<file path="src/rtl/sine_taylor_arbiter_if.sv">
// -----------------------------------------------------------------------------
// sine_taylor_arbiter_if
//
// Purpose:
//   Bundles every non-clock/reset signal of the sine_taylor_arbiter: the
//   requester-side valid/ready streams, the shared sine_taylor core port and
//   the status outputs.
//
// Modports:
//   master : the arbiter's view (drives req_ready, res_*, core_* controls,
//            busy, grant_id).
//   slave  : the surrounding system's view (requesters plus the core).
//
// Signal summary:
//   enable          1 = new grants allowed
//   req_data        requester i sample at [i*G_DWIDTH +: G_DWIDTH]
//   req_valid       per-requester valid
//   req_ready       per-requester ready, one-hot or zero
//   res_data        result, broadcast to all requesters
//   res_err         1 = result produced by timeout recovery
//   res_valid       one-hot valid towards the owning requester
//   res_ready       per-requester ready
//   core_enable     core enable
//   core_reset      core reset, active-high
//   core_din        core sample input, with core_din_valid / core_din_ready
//   core_dout       core result, with core_dout_valid / core_dout_ready
//   busy            high whenever the arbiter is not arbitrating
//   grant_id        index of the current/last granted requester
// -----------------------------------------------------------------------------
interface sine_taylor_arbiter_if #(
    parameter int G_DWIDTH  = 16,
    parameter int G_NUM_REQ = 4
);
    localparam int ID_W = (G_NUM_REQ > 1) ? $clog2(G_NUM_REQ) : 1;

    logic                          enable;
    logic [G_NUM_REQ*G_DWIDTH-1:0] req_data;
    logic [G_NUM_REQ-1:0]          req_valid;
    logic [G_NUM_REQ-1:0]          req_ready;
    logic [G_DWIDTH-1:0]           res_data;
    logic                          res_err;
    logic [G_NUM_REQ-1:0]          res_valid;
    logic [G_NUM_REQ-1:0]          res_ready;
    logic                          core_enable;
    logic                          core_reset;
    logic [G_DWIDTH-1:0]           core_din;
    logic                          core_din_valid;
    logic                          core_din_ready;
    logic [G_DWIDTH-1:0]           core_dout;
    logic                          core_dout_valid;
    logic                          core_dout_ready;
    logic                          busy;
    logic [ID_W-1:0]               grant_id;

    modport master (
        input  enable,
        input  req_data,
        input  req_valid,
        output req_ready,
        output res_data,
        output res_err,
        output res_valid,
        input  res_ready,
        output core_enable,
        output core_reset,
        output core_din,
        output core_din_valid,
        input  core_din_ready,
        input  core_dout,
        input  core_dout_valid,
        output core_dout_ready,
        output busy,
        output grant_id
    );

    modport slave (
        output enable,
        output req_data,
        output req_valid,
        input  req_ready,
        input  res_data,
        input  res_err,
        input  res_valid,
        output res_ready,
        input  core_enable,
        input  core_reset,
        input  core_din,
        input  core_din_valid,
        output core_din_ready,
        output core_dout,
        output core_dout_valid,
        input  core_dout_ready,
        input  busy,
        input  grant_id
    );
endinterface

</file>
<file path="src/rtl/sine_taylor_arbiter.sv">
// -----------------------------------------------------------------------------
// sine_taylor_arbiter
//
// Purpose:
//   Round-robin scheduler sharing one sine_taylor core between G_NUM_REQ
//   valid/ready requester streams. One job at a time runs through
//   ARB -> ISSUE -> WAIT -> DELIVER -> ARB. The result goes back only to the
//   requester that was granted. A watchdog recovers a hung core by pulsing
//   core_reset and returning an error-flagged zero result.
//
// Parameters:
//   G_DWIDTH   sample width (must match the core)
//   G_NUM_REQ  number of requesters (2..16)
//   G_TIMEOUT  max cycles spent in ISSUE or WAIT before recovery
//
// Ports:
//   clk      system clock
//   reset_n  synchronous, active-low reset
//   bus      sine_taylor_arbiter_if.master (requesters, core, status)
// -----------------------------------------------------------------------------
module sine_taylor_arbiter #(
    parameter int G_DWIDTH  = 16,
    parameter int G_NUM_REQ = 4,
    parameter int G_TIMEOUT = 1024
) (
    input  logic                  clk,
    input  logic                  reset_n,
    sine_taylor_arbiter_if.master bus
);
    localparam int ID_W = (G_NUM_REQ > 1) ? $clog2(G_NUM_REQ) : 1;
    localparam int WD_W = (G_TIMEOUT > 1) ? $clog2(G_TIMEOUT) : 1;

    typedef enum logic [1:0] {
        ST_ARB     = 2'd0,
        ST_ISSUE   = 2'd1,
        ST_WAIT    = 2'd2,
        ST_DELIVER = 2'd3
    } state_t;

    // -------------------------------------------------------------------------
    // Registered state and outputs
    // -------------------------------------------------------------------------
    state_t                state_q;
    logic [ID_W-1:0]       ptr_q;
    logic [ID_W-1:0]       grant_q;
    logic [G_DWIDTH-1:0]   core_din_q;
    logic                  core_din_valid_q;
    logic                  core_dout_ready_q;
    logic [G_DWIDTH-1:0]   res_data_q;
    logic                  res_err_q;
    logic [G_NUM_REQ-1:0]  res_valid_q;
    logic [WD_W-1:0]       wdog_q;
    logic                  core_reset_q;
    logic                  core_enable_q;

    // -------------------------------------------------------------------------
    // Combinational helpers
    // -------------------------------------------------------------------------
    logic                  win_found;
    logic [ID_W-1:0]       win_idx;
    logic [G_DWIDTH-1:0]   win_data;
    logic                  accept;
    logic                  wd_expired;
    logic [ID_W-1:0]       ptr_d;

    // One-hot vector with only bit 'idx' set.
    function automatic logic [G_NUM_REQ-1:0] onehot(input logic [ID_W-1:0] idx);
        logic [G_NUM_REQ-1:0] v;
        v = '0;
        v[idx] = 1'b1;
        return v;
    endfunction

    // Round-robin pick: first set bit of 'valid' searching ptr, ptr+1, ...
    // modulo G_NUM_REQ. Scanning from the farthest offset towards the nearest
    // lets the nearest hit overwrite the others. MSB of the result = found.
    function automatic logic [ID_W:0] rr_pick(
        input logic [G_NUM_REQ-1:0] valid,
        input logic [ID_W-1:0]      ptr
    );
        logic [ID_W:0]   res;
        logic [ID_W-1:0] idx;
        res = '0;
        for (int k = G_NUM_REQ - 1; k >= 0; k--) begin
            idx = ID_W'((int'(ptr) + k) % G_NUM_REQ);
            if (valid[idx]) begin
                res = {1'b1, idx};
            end
        end
        return res;
    endfunction

    always_comb begin
        logic [ID_W:0] pick;
        pick      = rr_pick(bus.req_valid, ptr_q);
        win_found = pick[ID_W];
        win_idx   = pick[ID_W-1:0];
    end

    // Sample of the winning requester.
    always_comb begin
        win_data = '0;
        for (int i = 0; i < G_NUM_REQ; i++) begin
            if (win_idx == ID_W'(i)) begin
                win_data = bus.req_data[i*G_DWIDTH +: G_DWIDTH];
            end
        end
    end

    // reset_n gates the handshake so req_ready reads zero while held in reset.
    assign accept     = reset_n && (state_q == ST_ARB) && bus.enable && win_found;
    assign wd_expired = (wdog_q == WD_W'(G_TIMEOUT - 1));
    // Pointer moves one past the requester just served, wrapping to 0.
    assign ptr_d      = (grant_q == ID_W'(G_NUM_REQ - 1)) ? '0 : grant_q + ID_W'(1);

    // -------------------------------------------------------------------------
    // Control FSM
    // -------------------------------------------------------------------------
    always_ff @(posedge clk) begin
        if (!reset_n) begin
            // Aborts any in-flight job and resets the core along with it.
            state_q           <= ST_ARB;
            ptr_q             <= '0;
            grant_q           <= '0;
            core_din_q        <= '0;
            core_din_valid_q  <= 1'b0;
            core_dout_ready_q <= 1'b0;
            res_data_q        <= '0;
            res_err_q         <= 1'b0;
            res_valid_q       <= '0;
            wdog_q            <= '0;
            core_reset_q      <= 1'b1;
            core_enable_q     <= 1'b0;
        end else begin
            // core_reset is a single-cycle pulse unless recovery re-asserts it.
            core_reset_q  <= 1'b0;
            core_enable_q <= 1'b1;

            case (state_q)
                ST_ARB: begin
                    if (accept) begin
                        core_din_q       <= win_data;
                        grant_q          <= win_idx;
                        core_din_valid_q <= 1'b1;
                        wdog_q           <= '0;
                        state_q          <= ST_ISSUE;
                    end
                end

                ST_ISSUE, ST_WAIT: begin
                    if ((state_q == ST_ISSUE) && core_din_valid_q && bus.core_din_ready) begin
                        core_din_valid_q  <= 1'b0;
                        core_dout_ready_q <= 1'b1;
                        wdog_q            <= '0;
                        state_q           <= ST_WAIT;
                    end else if ((state_q == ST_WAIT) && core_dout_ready_q && bus.core_dout_valid) begin
                        res_data_q        <= bus.core_dout;
                        res_err_q         <= 1'b0;
                        core_dout_ready_q <= 1'b0;
                        res_valid_q       <= onehot(grant_q);
                        state_q           <= ST_DELIVER;
                    end else if (wd_expired) begin
                        // Hung core: reset it and hand back an error-flagged zero.
                        core_reset_q      <= 1'b1;
                        core_din_valid_q  <= 1'b0;
                        core_dout_ready_q <= 1'b0;
                        res_data_q        <= '0;
                        res_err_q         <= 1'b1;
                        res_valid_q       <= onehot(grant_q);
                        state_q           <= ST_DELIVER;
                    end else begin
                        wdog_q <= wdog_q + WD_W'(1);
                    end
                end

                ST_DELIVER: begin
                    // Only the owner's res_ready can complete delivery.
                    if (res_valid_q[grant_q] && bus.res_ready[grant_q]) begin
                        res_valid_q <= '0;
                        ptr_q       <= ptr_d;
                        state_q     <= ST_ARB;
                    end
                end

                default: begin
                    state_q <= ST_ARB;
                end
            endcase
        end
    end

    // -------------------------------------------------------------------------
    // Outputs
    // -------------------------------------------------------------------------
    assign bus.req_ready       = accept ? onehot(win_idx) : '0;
    assign bus.res_data        = res_data_q;
    assign bus.res_err         = res_err_q;
    assign bus.res_valid       = res_valid_q;
    assign bus.core_enable     = core_enable_q;
    assign bus.core_reset      = core_reset_q;
    assign bus.core_din        = core_din_q;
    assign bus.core_din_valid  = core_din_valid_q;
    assign bus.core_dout_ready = core_dout_ready_q;
    assign bus.busy            = (state_q != ST_ARB);
    assign bus.grant_id        = grant_q;

endmodule
</file>
<file path="src/flat_wrapper.sv">
// flat-port wrapper written by rule: the top's interface ports become plain ports
module sine_taylor_arbiter_flat 
#(
    parameter int G_DWIDTH  = 16,
    parameter int G_NUM_REQ = 4,
    parameter int G_TIMEOUT = 1024
)
  (clk, reset_n, bus_enable, bus_req_data, bus_req_valid, bus_req_ready, bus_res_data, bus_res_err, bus_res_valid, bus_res_ready, bus_core_enable, bus_core_reset, bus_core_din, bus_core_din_valid, bus_core_din_ready, bus_core_dout, bus_core_dout_valid, bus_core_dout_ready, bus_busy, bus_grant_id);
  sine_taylor_arbiter_if #(.G_DWIDTH(G_DWIDTH), .G_NUM_REQ(G_NUM_REQ)) bus_i ();
  input  logic clk;
  input  logic reset_n;
  input wire logic [$bits(bus_i.enable)-1:0] bus_enable;
  input wire logic [$bits(bus_i.req_data)-1:0] bus_req_data;
  input wire logic [$bits(bus_i.req_valid)-1:0] bus_req_valid;
  output wire logic [$bits(bus_i.req_ready)-1:0] bus_req_ready;
  output wire logic [$bits(bus_i.res_data)-1:0] bus_res_data;
  output wire logic [$bits(bus_i.res_err)-1:0] bus_res_err;
  output wire logic [$bits(bus_i.res_valid)-1:0] bus_res_valid;
  input wire logic [$bits(bus_i.res_ready)-1:0] bus_res_ready;
  output wire logic [$bits(bus_i.core_enable)-1:0] bus_core_enable;
  output wire logic [$bits(bus_i.core_reset)-1:0] bus_core_reset;
  output wire logic [$bits(bus_i.core_din)-1:0] bus_core_din;
  output wire logic [$bits(bus_i.core_din_valid)-1:0] bus_core_din_valid;
  input wire logic [$bits(bus_i.core_din_ready)-1:0] bus_core_din_ready;
  input wire logic [$bits(bus_i.core_dout)-1:0] bus_core_dout;
  input wire logic [$bits(bus_i.core_dout_valid)-1:0] bus_core_dout_valid;
  output wire logic [$bits(bus_i.core_dout_ready)-1:0] bus_core_dout_ready;
  output wire logic [$bits(bus_i.busy)-1:0] bus_busy;
  output wire logic [$bits(bus_i.grant_id)-1:0] bus_grant_id;
  assign bus_i.enable = bus_enable;
  assign bus_i.req_data = bus_req_data;
  assign bus_i.req_valid = bus_req_valid;
  assign bus_req_ready = bus_i.req_ready;
  assign bus_res_data = bus_i.res_data;
  assign bus_res_err = bus_i.res_err;
  assign bus_res_valid = bus_i.res_valid;
  assign bus_i.res_ready = bus_res_ready;
  assign bus_core_enable = bus_i.core_enable;
  assign bus_core_reset = bus_i.core_reset;
  assign bus_core_din = bus_i.core_din;
  assign bus_core_din_valid = bus_i.core_din_valid;
  assign bus_i.core_din_ready = bus_core_din_ready;
  assign bus_i.core_dout = bus_core_dout;
  assign bus_i.core_dout_valid = bus_core_dout_valid;
  assign bus_core_dout_ready = bus_i.core_dout_ready;
  assign bus_busy = bus_i.busy;
  assign bus_grant_id = bus_i.grant_id;
  sine_taylor_arbiter #(.G_DWIDTH(G_DWIDTH), .G_NUM_REQ(G_NUM_REQ), .G_TIMEOUT(G_TIMEOUT)) u_core (.clk(clk), .reset_n(reset_n), .bus(bus_i));
endmodule
</file>
<file path="config.mk">
export PLATFORM = ihp-sg13g2
export DESIGN_NAME = sine_taylor_arbiter_flat
export DESIGN_NICKNAME = d
export VERILOG_FILES = /design/src/rtl/sine_taylor_arbiter_if.sv /design/src/rtl/sine_taylor_arbiter.sv /design/src/flat_wrapper.sv
export SDC_FILE = /design/constraint.sdc
export NUM_CORES = 1
export LEC_CHECK = 0
export BUFFER_PORTS_ARGS = -buffer_cell sg13g2_buf_2
export CAP_MARGIN = 20
export CORE_MARGIN = 20
export CORE_UTILIZATION = 40
export CTS_BUF_LIST = sg13g2_buf_4
export CTS_CLUSTER_SIZE = 7
export DETAILED_ROUTE_END_ITERATION = 16
export PLACE_DENSITY = 0.66
export SETUP_SLACK_MARGIN = 0.15
export SLEW_MARGIN = 20
export SYNTH_ARGS = -nofsm -noshare
export SYNTH_HDL_FRONTEND = slang
export SYNTH_SLANG_ARGS = --single-unit
</file>
<file path="constraint.sdc">
create_clock -name clk -period 1.5 [get_ports clk]
set_input_delay 0.375 -clock clk [delete_from_list [all_inputs] [get_ports clk]]
set_output_delay 0.375 -clock clk [all_outputs]
set_load 0.05 [all_outputs]
</file>
==> results of run 1 <==
report_power, final:
part / switching, mW / internal, mW
Combinational: 0.409 / 0.304
Sequential: 0.0304 / 2.15
Clock: 0.385 / 0.425
Total: 0.824 / 2.88
how the worst max path moves through the flow:
stage / start / end / cells after the start
final: u_core.ptr_q[0]$_SDFFE_PN0P_ / bus_req_ready[1] / 4
after global routing: u_core.ptr_q[1]$_SDFFE_PN0P_ / bus_req_ready[1] / 4
after CTS: u_core.ptr_q[1]$_SDFFE_PN0P_ / bus_req_ready[1] / 5
after detailed placement: bus_req_valid[1] / bus_req_ready[2] / 7
after global placement: bus_req_valid[1] / bus_req_ready[2] / 7
after floorplan: bus_req_valid[2] / bus_req_ready[1] / 6
stage by stage:
step	worst slack [ns]	total power, mW	utilization
6_report	-0.0950	3.70	0.572
5_1_grt	-0.169	3.85	0.572
4_1_cts	-0.133	3.69	0.558
3_5_place_dp	-0.147	2.86	0.531
3_3_place_gp	-0.112	2.85	0.531
2_1_floorplan	-0.296	2.67	-
cells in the mapped netlist:
master	instances
nor4_1	3
nor2_2	2
or2_1	5
a21oi_2	3
dfrbpq_1	57
o21ai_1	67
nand4_1	3
nand2b_1	7
a21o_1	3
a221oi_1	19
and4_1	1
nor2b_1	6
buf_1	19
tiehi	1
and3_1	20
buf_4	3
inv_1	41
nand3b_1	16
xnor2_1	1
nor3_2	1
and2_1	12
buf_2	16
a21oi_1	33
nand2_1	48
nor3_1	5
mux2_1	6
buf_16	1
mux4_1	2
or4_1	3
nand3_1	23
inv_2	1
or2_2	1
nor2_1	19
buf_8	3
a22oi_1	2
per-layer routing:
layer	share of wire	vias up	track usage
Metal1	-	2087	-
Metal2	0.58	1697	0.223
Metal3	0.38	103	0.113
Metal4	0.034	2	0
Metal5	0.0010	-	0
logic make-up after synthesis:
kind of cell,Yosys count,share of synthesized area
compound gates,127,0.195
xor+xnor,1,0.00220
buf+inv,84,0.102
flops,57,0.423
mux,8,0.0280
other cells,1,0.00110
simple gates,175,0.249
flip-flops by register name (all words and copies together) (netlist names), 2 cells and up:
| register | cells |
|---|---|
| u_core.bus.grant_id | 2 |
| u_core.state_q | 2 |
| u_core.wdog_q | 10 |
| u_core.bus.res_valid | 4 |
| u_core.ptr_q | 2 |
| u_core.bus.res_data | 16 |
| u_core.bus.core_din | 16 |
timing repair:
item	4_1_cts	5_1_grt
setup buffers	7	10
endpoints found under the setup margin	6	34
pin swaps	6	17
cloned	0	0
gates resized for setup	13	31
worst max-delay path: stages (launching register included):
cell	delay, ns
dfrbpq_1	0.20
nand2b_1	0.09
nand4_1	0.20
a221oi_1	0.25
buf_4	0.20
cell type report:
cell class              instances  area, µm²  area share
clock buffers                  17        247      0.0270
clock inverters                 7       38.1     0.00417
inverters                      42        241      0.0264
multi-input cells             311       3190       0.349
flip-flops and latches         57       2790       0.305
tie cells                      57        414      0.0452
repair buffers                230       2220       0.243
==> flow_summary.toml, run 1 <==
[worst_setup_path]
crit-reg2reg-capture = "u_core.bus.core_din[3]$_SDFFE_PN0P_"
cp.required_ns = 1.12
arrival_ns = 1.22
cp-start-kind = "register"
path_max_fanout = 3
r2r_cells = 9
regToRegSetupSlack_ns = 0.20
end_kind = "primary output"
crit_type = "register to primary output"
r2r_start = "u_core.state_q[1]$_SDFFE_PN0P_"

[floorplanning]
die-area_um2 = 28400
num_rows = 33
num_tap_cells = 0
fp.dieW_um = 168
pin_count = 141
fp.coreArea_um2 = 16000
initial_core_util = 0.413
die_h_um = 168

[final_layout]
nFillCells = 936
syn2layout_area_growth_pct = 38.6
diodes = 0
final_cells = 721
mostFrequentLayoutCells = "148 x buf_2, 67 x o21ai_1, 60 x buf_1, 57 x tiehi, 56 x dfrbpq_1"
fin_area_um2 = 9150
drive_above_1_share = 0.290
fin_nets = 809
mostFrequentLayoutCell = "buf_2"

[sta]
min_period_ns = 1.60
tightest_slew_ns = 0.245
grt_setup_unrepaired = "yes"
fin_hold_ws_ns = 0.256
clock.fmax_ghz = 0.627
period_share = 1.06
finalSetupTns_ns = -0.294
fin_ws_ns = -0.0950
hold_violations = 0
finalSetupViolCount = 4
drv_slew = 0
drv_fanout = 1
fin_skew_ns = 0.00731
maxSlewHeadroom = 0.902

[hold_path]
holdCritPathClass = "primary input to register"
whs_endpoint = "u_core.bus.res_data[9]$_SDFFE_PN0P_"
holdPathStages = 3
hold_path_startpoint = "bus_core_dout[9]"

[global_routing]
track_usage = 0.0805
grt_pass1_wl_um = 25900
grt_pass1_vias = 3941
grt_antenna_before_repair = 0
grt_max_degree = 17
grt_overflow = 0

[outcome]
violations = "max-fanout violations, negative setup slack"
outcome = "finished, violations left"

[drt]
wl_metal2_um = 10100
wl_um = 17200
wl_per_cell_um = 23.9
ant_nets = 0
wl_metal3_um = 6560
drtIter0Drc = 255
via_per_inst = 5.39
drtPass1Iterations = 4
drc = 0
metal4WireLength_um = 577
vias = 3889

[cts]
cts_root_buf = "buf_4"
cts.sinks = 57
ctsLongestPathBuffers = 2
clkTransAtPathRegs_ns = 0.04
cts_made_buffers = 17
h-tree-depth = 4
cts_tree = "done"
cts_hold_buf = 0
clock_latency_ns = 0.28

[synth]
syn_area_per_cell_um2 = 14.6
synth_cell_types = 35
synthCells = 453
synth-seq-cells = 57
netlist_area_um2 = 6600
yosysTopAreaCell = "dfrbpq_1"
ys_warn_count = 1
ys_seq_area_frac = 0.423
yosysTopAreaCellShare = 0.423
synthTopCellsByArea = "dfrbpq_1 42%, o21ai_1 9.2%, nand2_1 5.3%, a21oi_1 4.5%, a221oi_1 4.2%"

[power]
irDropWorstVdd_mv = 5.73
p_per_area_nw_per_um2 = 405
leakagePower_nw = 475

[place]
dpl.hpwl_um = 14100
gp_congestion = 0.558
placedInstanceArea_um2 = 8490
numPortBuffers = 140
placed_cells = 680

[flow_run]
drv_cap = 0
Note: power is estimated with default switching activity, not from simulation.
==> run 2, diff against run 1 <==
--- a/config.mk
+++ b/config.mk
@@ -9,9 +9,10 @@
 export CAP_MARGIN = 20
 export CORE_MARGIN = 20
-export CORE_UTILIZATION = 40
+export CORE_UTILIZATION = 53
 export CTS_BUF_LIST = sg13g2_buf_4
 export CTS_CLUSTER_SIZE = 7
 export DETAILED_ROUTE_END_ITERATION = 16
-export PLACE_DENSITY = 0.66
+export GPL_ROUTABILITY_DRIVEN = 0
+export PLACE_DENSITY = 0.84
 export SETUP_SLACK_MARGIN = 0.15
 export SLEW_MARGIN = 20
==> constraint.sdc (replaced) <==
create_clock -name clk -period 1.5 [get_ports clk]
set_input_delay 0.375 -clock clk [delete_from_list [all_inputs] [get_ports clk]]
set_output_delay 0.375 -clock clk [all_outputs]
set_load 0.005 [all_outputs]
==> run 2 against run 1 <==
The run still ends with max-fanout violations, negative setup slack unresolved. Flip-flop and latch count unchanged. Total power down 4.3%. Fmax up 5.8%. Non-clock buffer count down 19. Clock-buffer cell count unchanged. Critical path depth up 1. Worst setup slack better by 0.087 ns. Clock power about the same. Wire length down 3.7%. Critical endpoint unchanged.
==> flow_summary.toml, run 2 (synthesis results as in run 1) <==
[cts]
cts_tree = "done"
clock_latency_ns = 0.27
cts_hold_buf = 0
cts_made_buffers = 17
ctsLongestPathBuffers = 2
cts_root_buf = "buf_4"
cts.sinks = 57
h-tree-depth = 4
clkTransAtPathRegs_ns = 0.04

[global_routing]
track_usage = 0.0958
grt_max_degree = 17
grt_antenna_before_repair = 0
grt_pass1_wl_um = 25300
grt_overflow = 0
grt_pass1_vias = 3858

[floorplanning]
initial_core_util = 0.560
fp.dieW_um = 152
die-area_um2 = 23000
num_rows = 28
die_h_um = 152
num_tap_cells = 0
pin_count = 141
fp.coreArea_um2 = 11800

[power]
p_per_area_nw_per_um2 = 404
irDropWorstVdd_mv = 4.60
total_power_mw = 3.54
leakagePower_nw = 236

[sta]
min_period_ns = 1.51
clock.fmax_ghz = 0.663
fin_ws_ns = -0.00788
tightest_slew_ns = 0.259
drv_slew = 0
maxSlewHeadroom = 0.897
grt_setup_unrepaired = "yes"
drv_fanout = 1
hold_violations = 0
finalSetupViolCount = 1
fin_skew_ns = 0.00721
period_share = 1.01

[worst_setup_path]
cp.required_ns = 1.12
r2r_cells = 10
crit-reg2reg-capture = "u_core.bus.core_din[11]$_SDFFE_PN0P_"
crit_type = "register to primary output"
worstSetupStartpoint = "u_core.ptr_q[1]$_SDFFE_PN0P_"
cp-start-kind = "register"
end_kind = "primary output"
regToRegSetupSlack_ns = 0.09
path_max_fanout = 5
r2r_start = "u_core.state_q[1]$_SDFFE_PN0P_"
arrival_ns = 1.13

[hold_path]
holdCritPathClass = "primary input to register"
hold_path_startpoint = "bus_core_dout[15]"
holdPathStages = 3
whs_endpoint = "u_core.bus.res_data[15]$_SDFFE_PN0P_"

[drt]
vias = 3920
ant_nets = 0
drtIter0Drc = 285
drtPass1Iterations = 4
via_per_inst = 5.58
drc = 0
wl_per_cell_um = 23.6
wl_um = 16600

[place]
numPortBuffers = 140
preCtsSetupSlack_ns = -0.104
dpl.hpwl_um = 13500

[final_layout]
drive_above_1_share = 0.285
diodes = 0
mostFrequentLayoutCells = "162 x buf_2, 67 x o21ai_1, 57 x tiehi, 54 x dfrbpq_1, 48 x inv_1"
nFillCells = 584
mostFrequentLayoutCell = "buf_2"
fin_nets = 790
syn2layout_area_growth_pct = 32.8

[outcome]
violations = "max-fanout violations, negative setup slack"
outcome = "finished, violations left"

[flow_run]
drv_cap = 0
## run 2: cell count changes in the layout (fill, tap and decap cells not counted), moves of 8 or more
| cell | change |
|---|---|
| buf_1 | -13 |
| buf_4 | -8 |
| buf_8 | -12 |
| buf_2 | +14 |
## run 2: power breakdown
part	total (mW)	switching (mW)	internal, mW
Sequential	2.18	0.0349	2.15
Combinational	0.548	0.287	0.261
Clock	0.810	0.385	0.425
Total	3.54	0.707	2.83
## run 2: layer usage
| metal | GRT usage | wire length, µm |
|---|---|---|
| Metal2 | 0.273 | 9610 |
| Metal4 | 0.00158 | 894 |
| Metal5 | 0 | 1 |
| Metal3 | 0.127 | 6070 |
## run 2: how the worst max path moves through the flow
stage | endpoint | cells past startpoint | slack [ns]
floorplan | bus_req_ready[1] | 6 | 0.10
global placement | bus_req_ready[2] | 6 | 0.02
detailed placement | u_core.bus.core_din[7]$_SDFFE_PN0P_ | 8 | -0.10
CTS | bus_req_ready[2] | 5 | -0.005
global route | bus_req_ready[1] | 5 | -0.10
finish | bus_req_ready[1] | 5 | -0.008
## run 2: cell type report
type / count / area [µm²] / area share
Multi-Input combinational cell: 311 / 3180 / 0.362
Clock inverter: 7 / 38.1 / 0.00435
Tie cell: 57 / 414 / 0.0472
Sequential cell: 57 / 2800 / 0.319
Clock buffer: 17 / 247 / 0.0282
Timing Repair Buffer: 211 / 1860 / 0.212
Inverter: 42 / 234 / 0.0267
## run 2: through the flow
stage / cells / hold slack, ns / setup TNS [ns] / cell area, µm² / util
2_1_floorplan: 509 / 0.272 / 0 / 7130 / -
3_3_place_gp: 664 / 0.286 / 0 / 8310 / 0.705
3_5_place_dp: 664 / 0.290 / -1.19 / 8310 / 0.705
4_1_cts: 696 / 0.250 / -0.00836 / 8680 / 0.737
5_1_grt: 702 / 0.234 / -0.298 / 8770 / 0.744
6_report: 702 / 0.259 / -0.00788 / 8770 / 0.744
## run 2: what timing repair did
item | 4_1_cts | 5_1_grt
endpoints found under the setup margin | 11 | 41
pin swaps | 7 | 20
setup buffers | 8 | 6
resized for setup | 9 | 11
endpoints found under the hold margin | 0 | 0
## run 2: critical path: stages (launching register included)
cell and delay (ns):
dfrbpq_2 0.21, a21oi_1 0.07, o21ai_1 0.18, nand2_2 0.11
a221oi_1 0.17, buf_2 0.13
==> run 3, diff against run 2 <==
- PLACE_DENSITY: 0.84 -> not set
- PLACE_DENSITY_LB_ADDON: not set -> 0.08
- SKIP_CTS_REPAIR_TIMING: not set -> 1
==> run 3 against run 2 <==
The flow still finishes with violations (max-fanout violations, negative setup slack). Worst setup slack worse by 0.016 ns. Design area grew 0.41%. Total power grew 0.38%. First-iteration DRC count fell by 16%. Worst hold slack barely moved. Combinational power grew 2%. Clock skew rose by 0.0028 ns. Global-route usage rose by 0.10 points. Fmax decreased by 1.0%. Clock-buffer cell count unchanged. Wire length up 0.25%. Flip-flop and latch count did not move. Critical path type unchanged. Critical endpoint is now bus_req_ready[2].
==> flow_summary.toml, run 3 (synthesis results as in run 1) <==
[drt]
wl_metal2_um = 9100
drtIter0Drc = 239
wl_um = 16600
ant_nets = 0
drtPass1Iterations = 5
metal4WireLength_um = 420
wl_metal3_um = 7080
drc = 0
wl_per_cell_um = 23.5
vias = 3928
via_per_inst = 5.56

[global_routing]
grtUsagemetal4 = 0
grt_util_metal3 = 0.149
grt_pass1_vias = 4016
grt_overflow = 0
grt_max_degree = 17
grt_antenna_before_repair = 0
track_usage = 0.0969
use_metal2 = 0.250
busiest_layer = "Metal2"
grt_pass1_wl_um = 25600

[sta]
grt_setup_unrepaired = "yes"
maxSlewHeadroom = 0.882
drv_fanout = 1
finalSetupTns_ns = -0.0472
fin_ws_ns = -0.0238
min_period_ns = 1.52
period_share = 1.02
finalSetupViolCount = 3
tightest_slew_ns = 0.296
fin_skew_ns = 0.0100
drv_slew = 0
clock.fmax_ghz = 0.656
hold_violations = 0

[cts]
cts_tree = "done"
h-tree-depth = 4
cts_root_buf = "buf_4"
cts_made_buffers = 17
cts.sinks = 57
ctsLongestPathBuffers = 2
clock_latency_ns = 0.28
clkTransAtPathRegs_ns = 0.04

[floorplanning]
die_h_um = 152
fp.dieW_um = 152
num_rows = 28
pin_count = 141
num_tap_cells = 0
fp.coreArea_um2 = 11800
initial_core_util = 0.560
die-area_um2 = 23000

[place]
numPortBuffers = 140
placed_cells = 672
dpl.hpwl_um = 13500

[worst_setup_path]
path_max_fanout = 4
arrival_ns = 1.15
cp_cell_sequence = "nand2b_1, or4_1, nor3_2, nor2b_1, buf_2"
r2r_start = "u_core.bus.grant_id[0]$_SDFFE_PN0P_"
crit_family = "simple AND/OR/NAND/NOR gates"
cp-start-kind = "register"
r2r_cells = 5
cp.required_ns = 1.12
regToRegSetupSlack_ns = 0.24
end_kind = "primary output"
cpPeakStageDelay_ns = 0.26
cp_slowest_cell = "or4_1"
cp_num_buf_inv = 1
crit-reg2reg-capture = "u_core.bus.res_valid[0]$_SDFFE_PN0P_"
crit_type = "register to primary output"

[final_layout]
mostFrequentLayoutCell = "buf_2"
multi_input_area_um2 = 3140
nFillCells = 579
syn2layout_area_growth_pct = 33.3
diodes = 0
mostFrequentLayoutCells = "156 x buf_2, 67 x o21ai_1, 57 x tiehi, 55 x dfrbpq_1, 52 x buf_1"
fin_nets = 794
final_cells = 706
drive_above_1_share = 0.273
seq_area_um2 = 2800

[power]
irDropWorstVdd_mv = 8.21
leakagePower_nw = 234
p_per_area_nw_per_um2 = 404

[outcome]
violations = "max-fanout violations, negative setup slack"
outcome = "finished, violations left"

[flow_run]
drv_cap = 0

[hold_path]
holdPathStages = 3
holdCritPathClass = "primary input to register"
whs_endpoint = "u_core.bus.res_data[10]$_SDFFE_PN0P_"
hold_path_startpoint = "bus_core_dout[10]"
==> run 3: layer usage <==
layer | share of wire | vias to the layer above
Metal5 | 0.00072 | -
Metal4 | 0.025 | 2
Metal3 | 0.43 | 106
Metal2 | 0.55 | 1766
Metal1 | - | 2054
==> run 3: area by class of cell <==
type,count,share of cell area
clock inverter,7,0.00433
sequential,57,0.318
multi-input combinational,311,0.357
clock buffer,17,0.0280
inverter,42,0.0266
tie,57,0.0470
timing repair buffer,215,0.219
==> run 3: power by group <==
group	internal [mW]	switching (mW)
combinational	0.266	0.291
clock	0.425	0.393
sequential	2.15	0.0326
total	2.84	0.716
==> run 3: stage by stage <==
stage	total power, mW	hold slack [ns]	setup WS [ns]	utilization	area, µm²
5_1_grt	3.70	0.223	-0.117	0.747	8800
3_5_place_dp	2.73	0.292	-0.0189	0.713	8400
4_1_cts	3.55	0.243	-0.0681	0.737	8690
6_report	3.55	0.258	-0.0238	0.747	8800
2_1_floorplan	2.55	0.272	0.102	-	7130
3_3_place_gp	2.72	0.286	0.00723	0.713	8400
==> run 3: worst register-to-register path, stage delays in order (launching register included) <==
cell      delay (ns)
dfrbpq_1        0.19
inv_1           0.09
mux4_1          0.30
or2_1           0.12
a22oi_1         0.23
mux2_1          0.22
==> run 3: worst max path at each step <==
stage	endpoint	startpoint	slack, ns	depth (start not counted)
2_1_floorplan	bus_req_ready[1]	bus_req_valid[2]	0.10	6
3_3_place_gp	u_core.bus.core_din[12]$_SDFFE_PN0P_	bus_enable	0.007	7
3_5_place_dp	u_core.bus.core_din[7]$_SDFFE_PN0P_	bus_req_valid[1]	-0.02	8
4_1_cts	bus_req_ready[1]	u_core.ptr_q[1]$_SDFFE_PN0P_	-0.07	5
5_1_grt	bus_req_ready[2]	u_core.state_q[1]$_SDFFE_PN0P_	-0.12	5
6_report	bus_req_ready[2]	u_core.state_q[1]$_SDFFE_PN0P_	-0.02	5
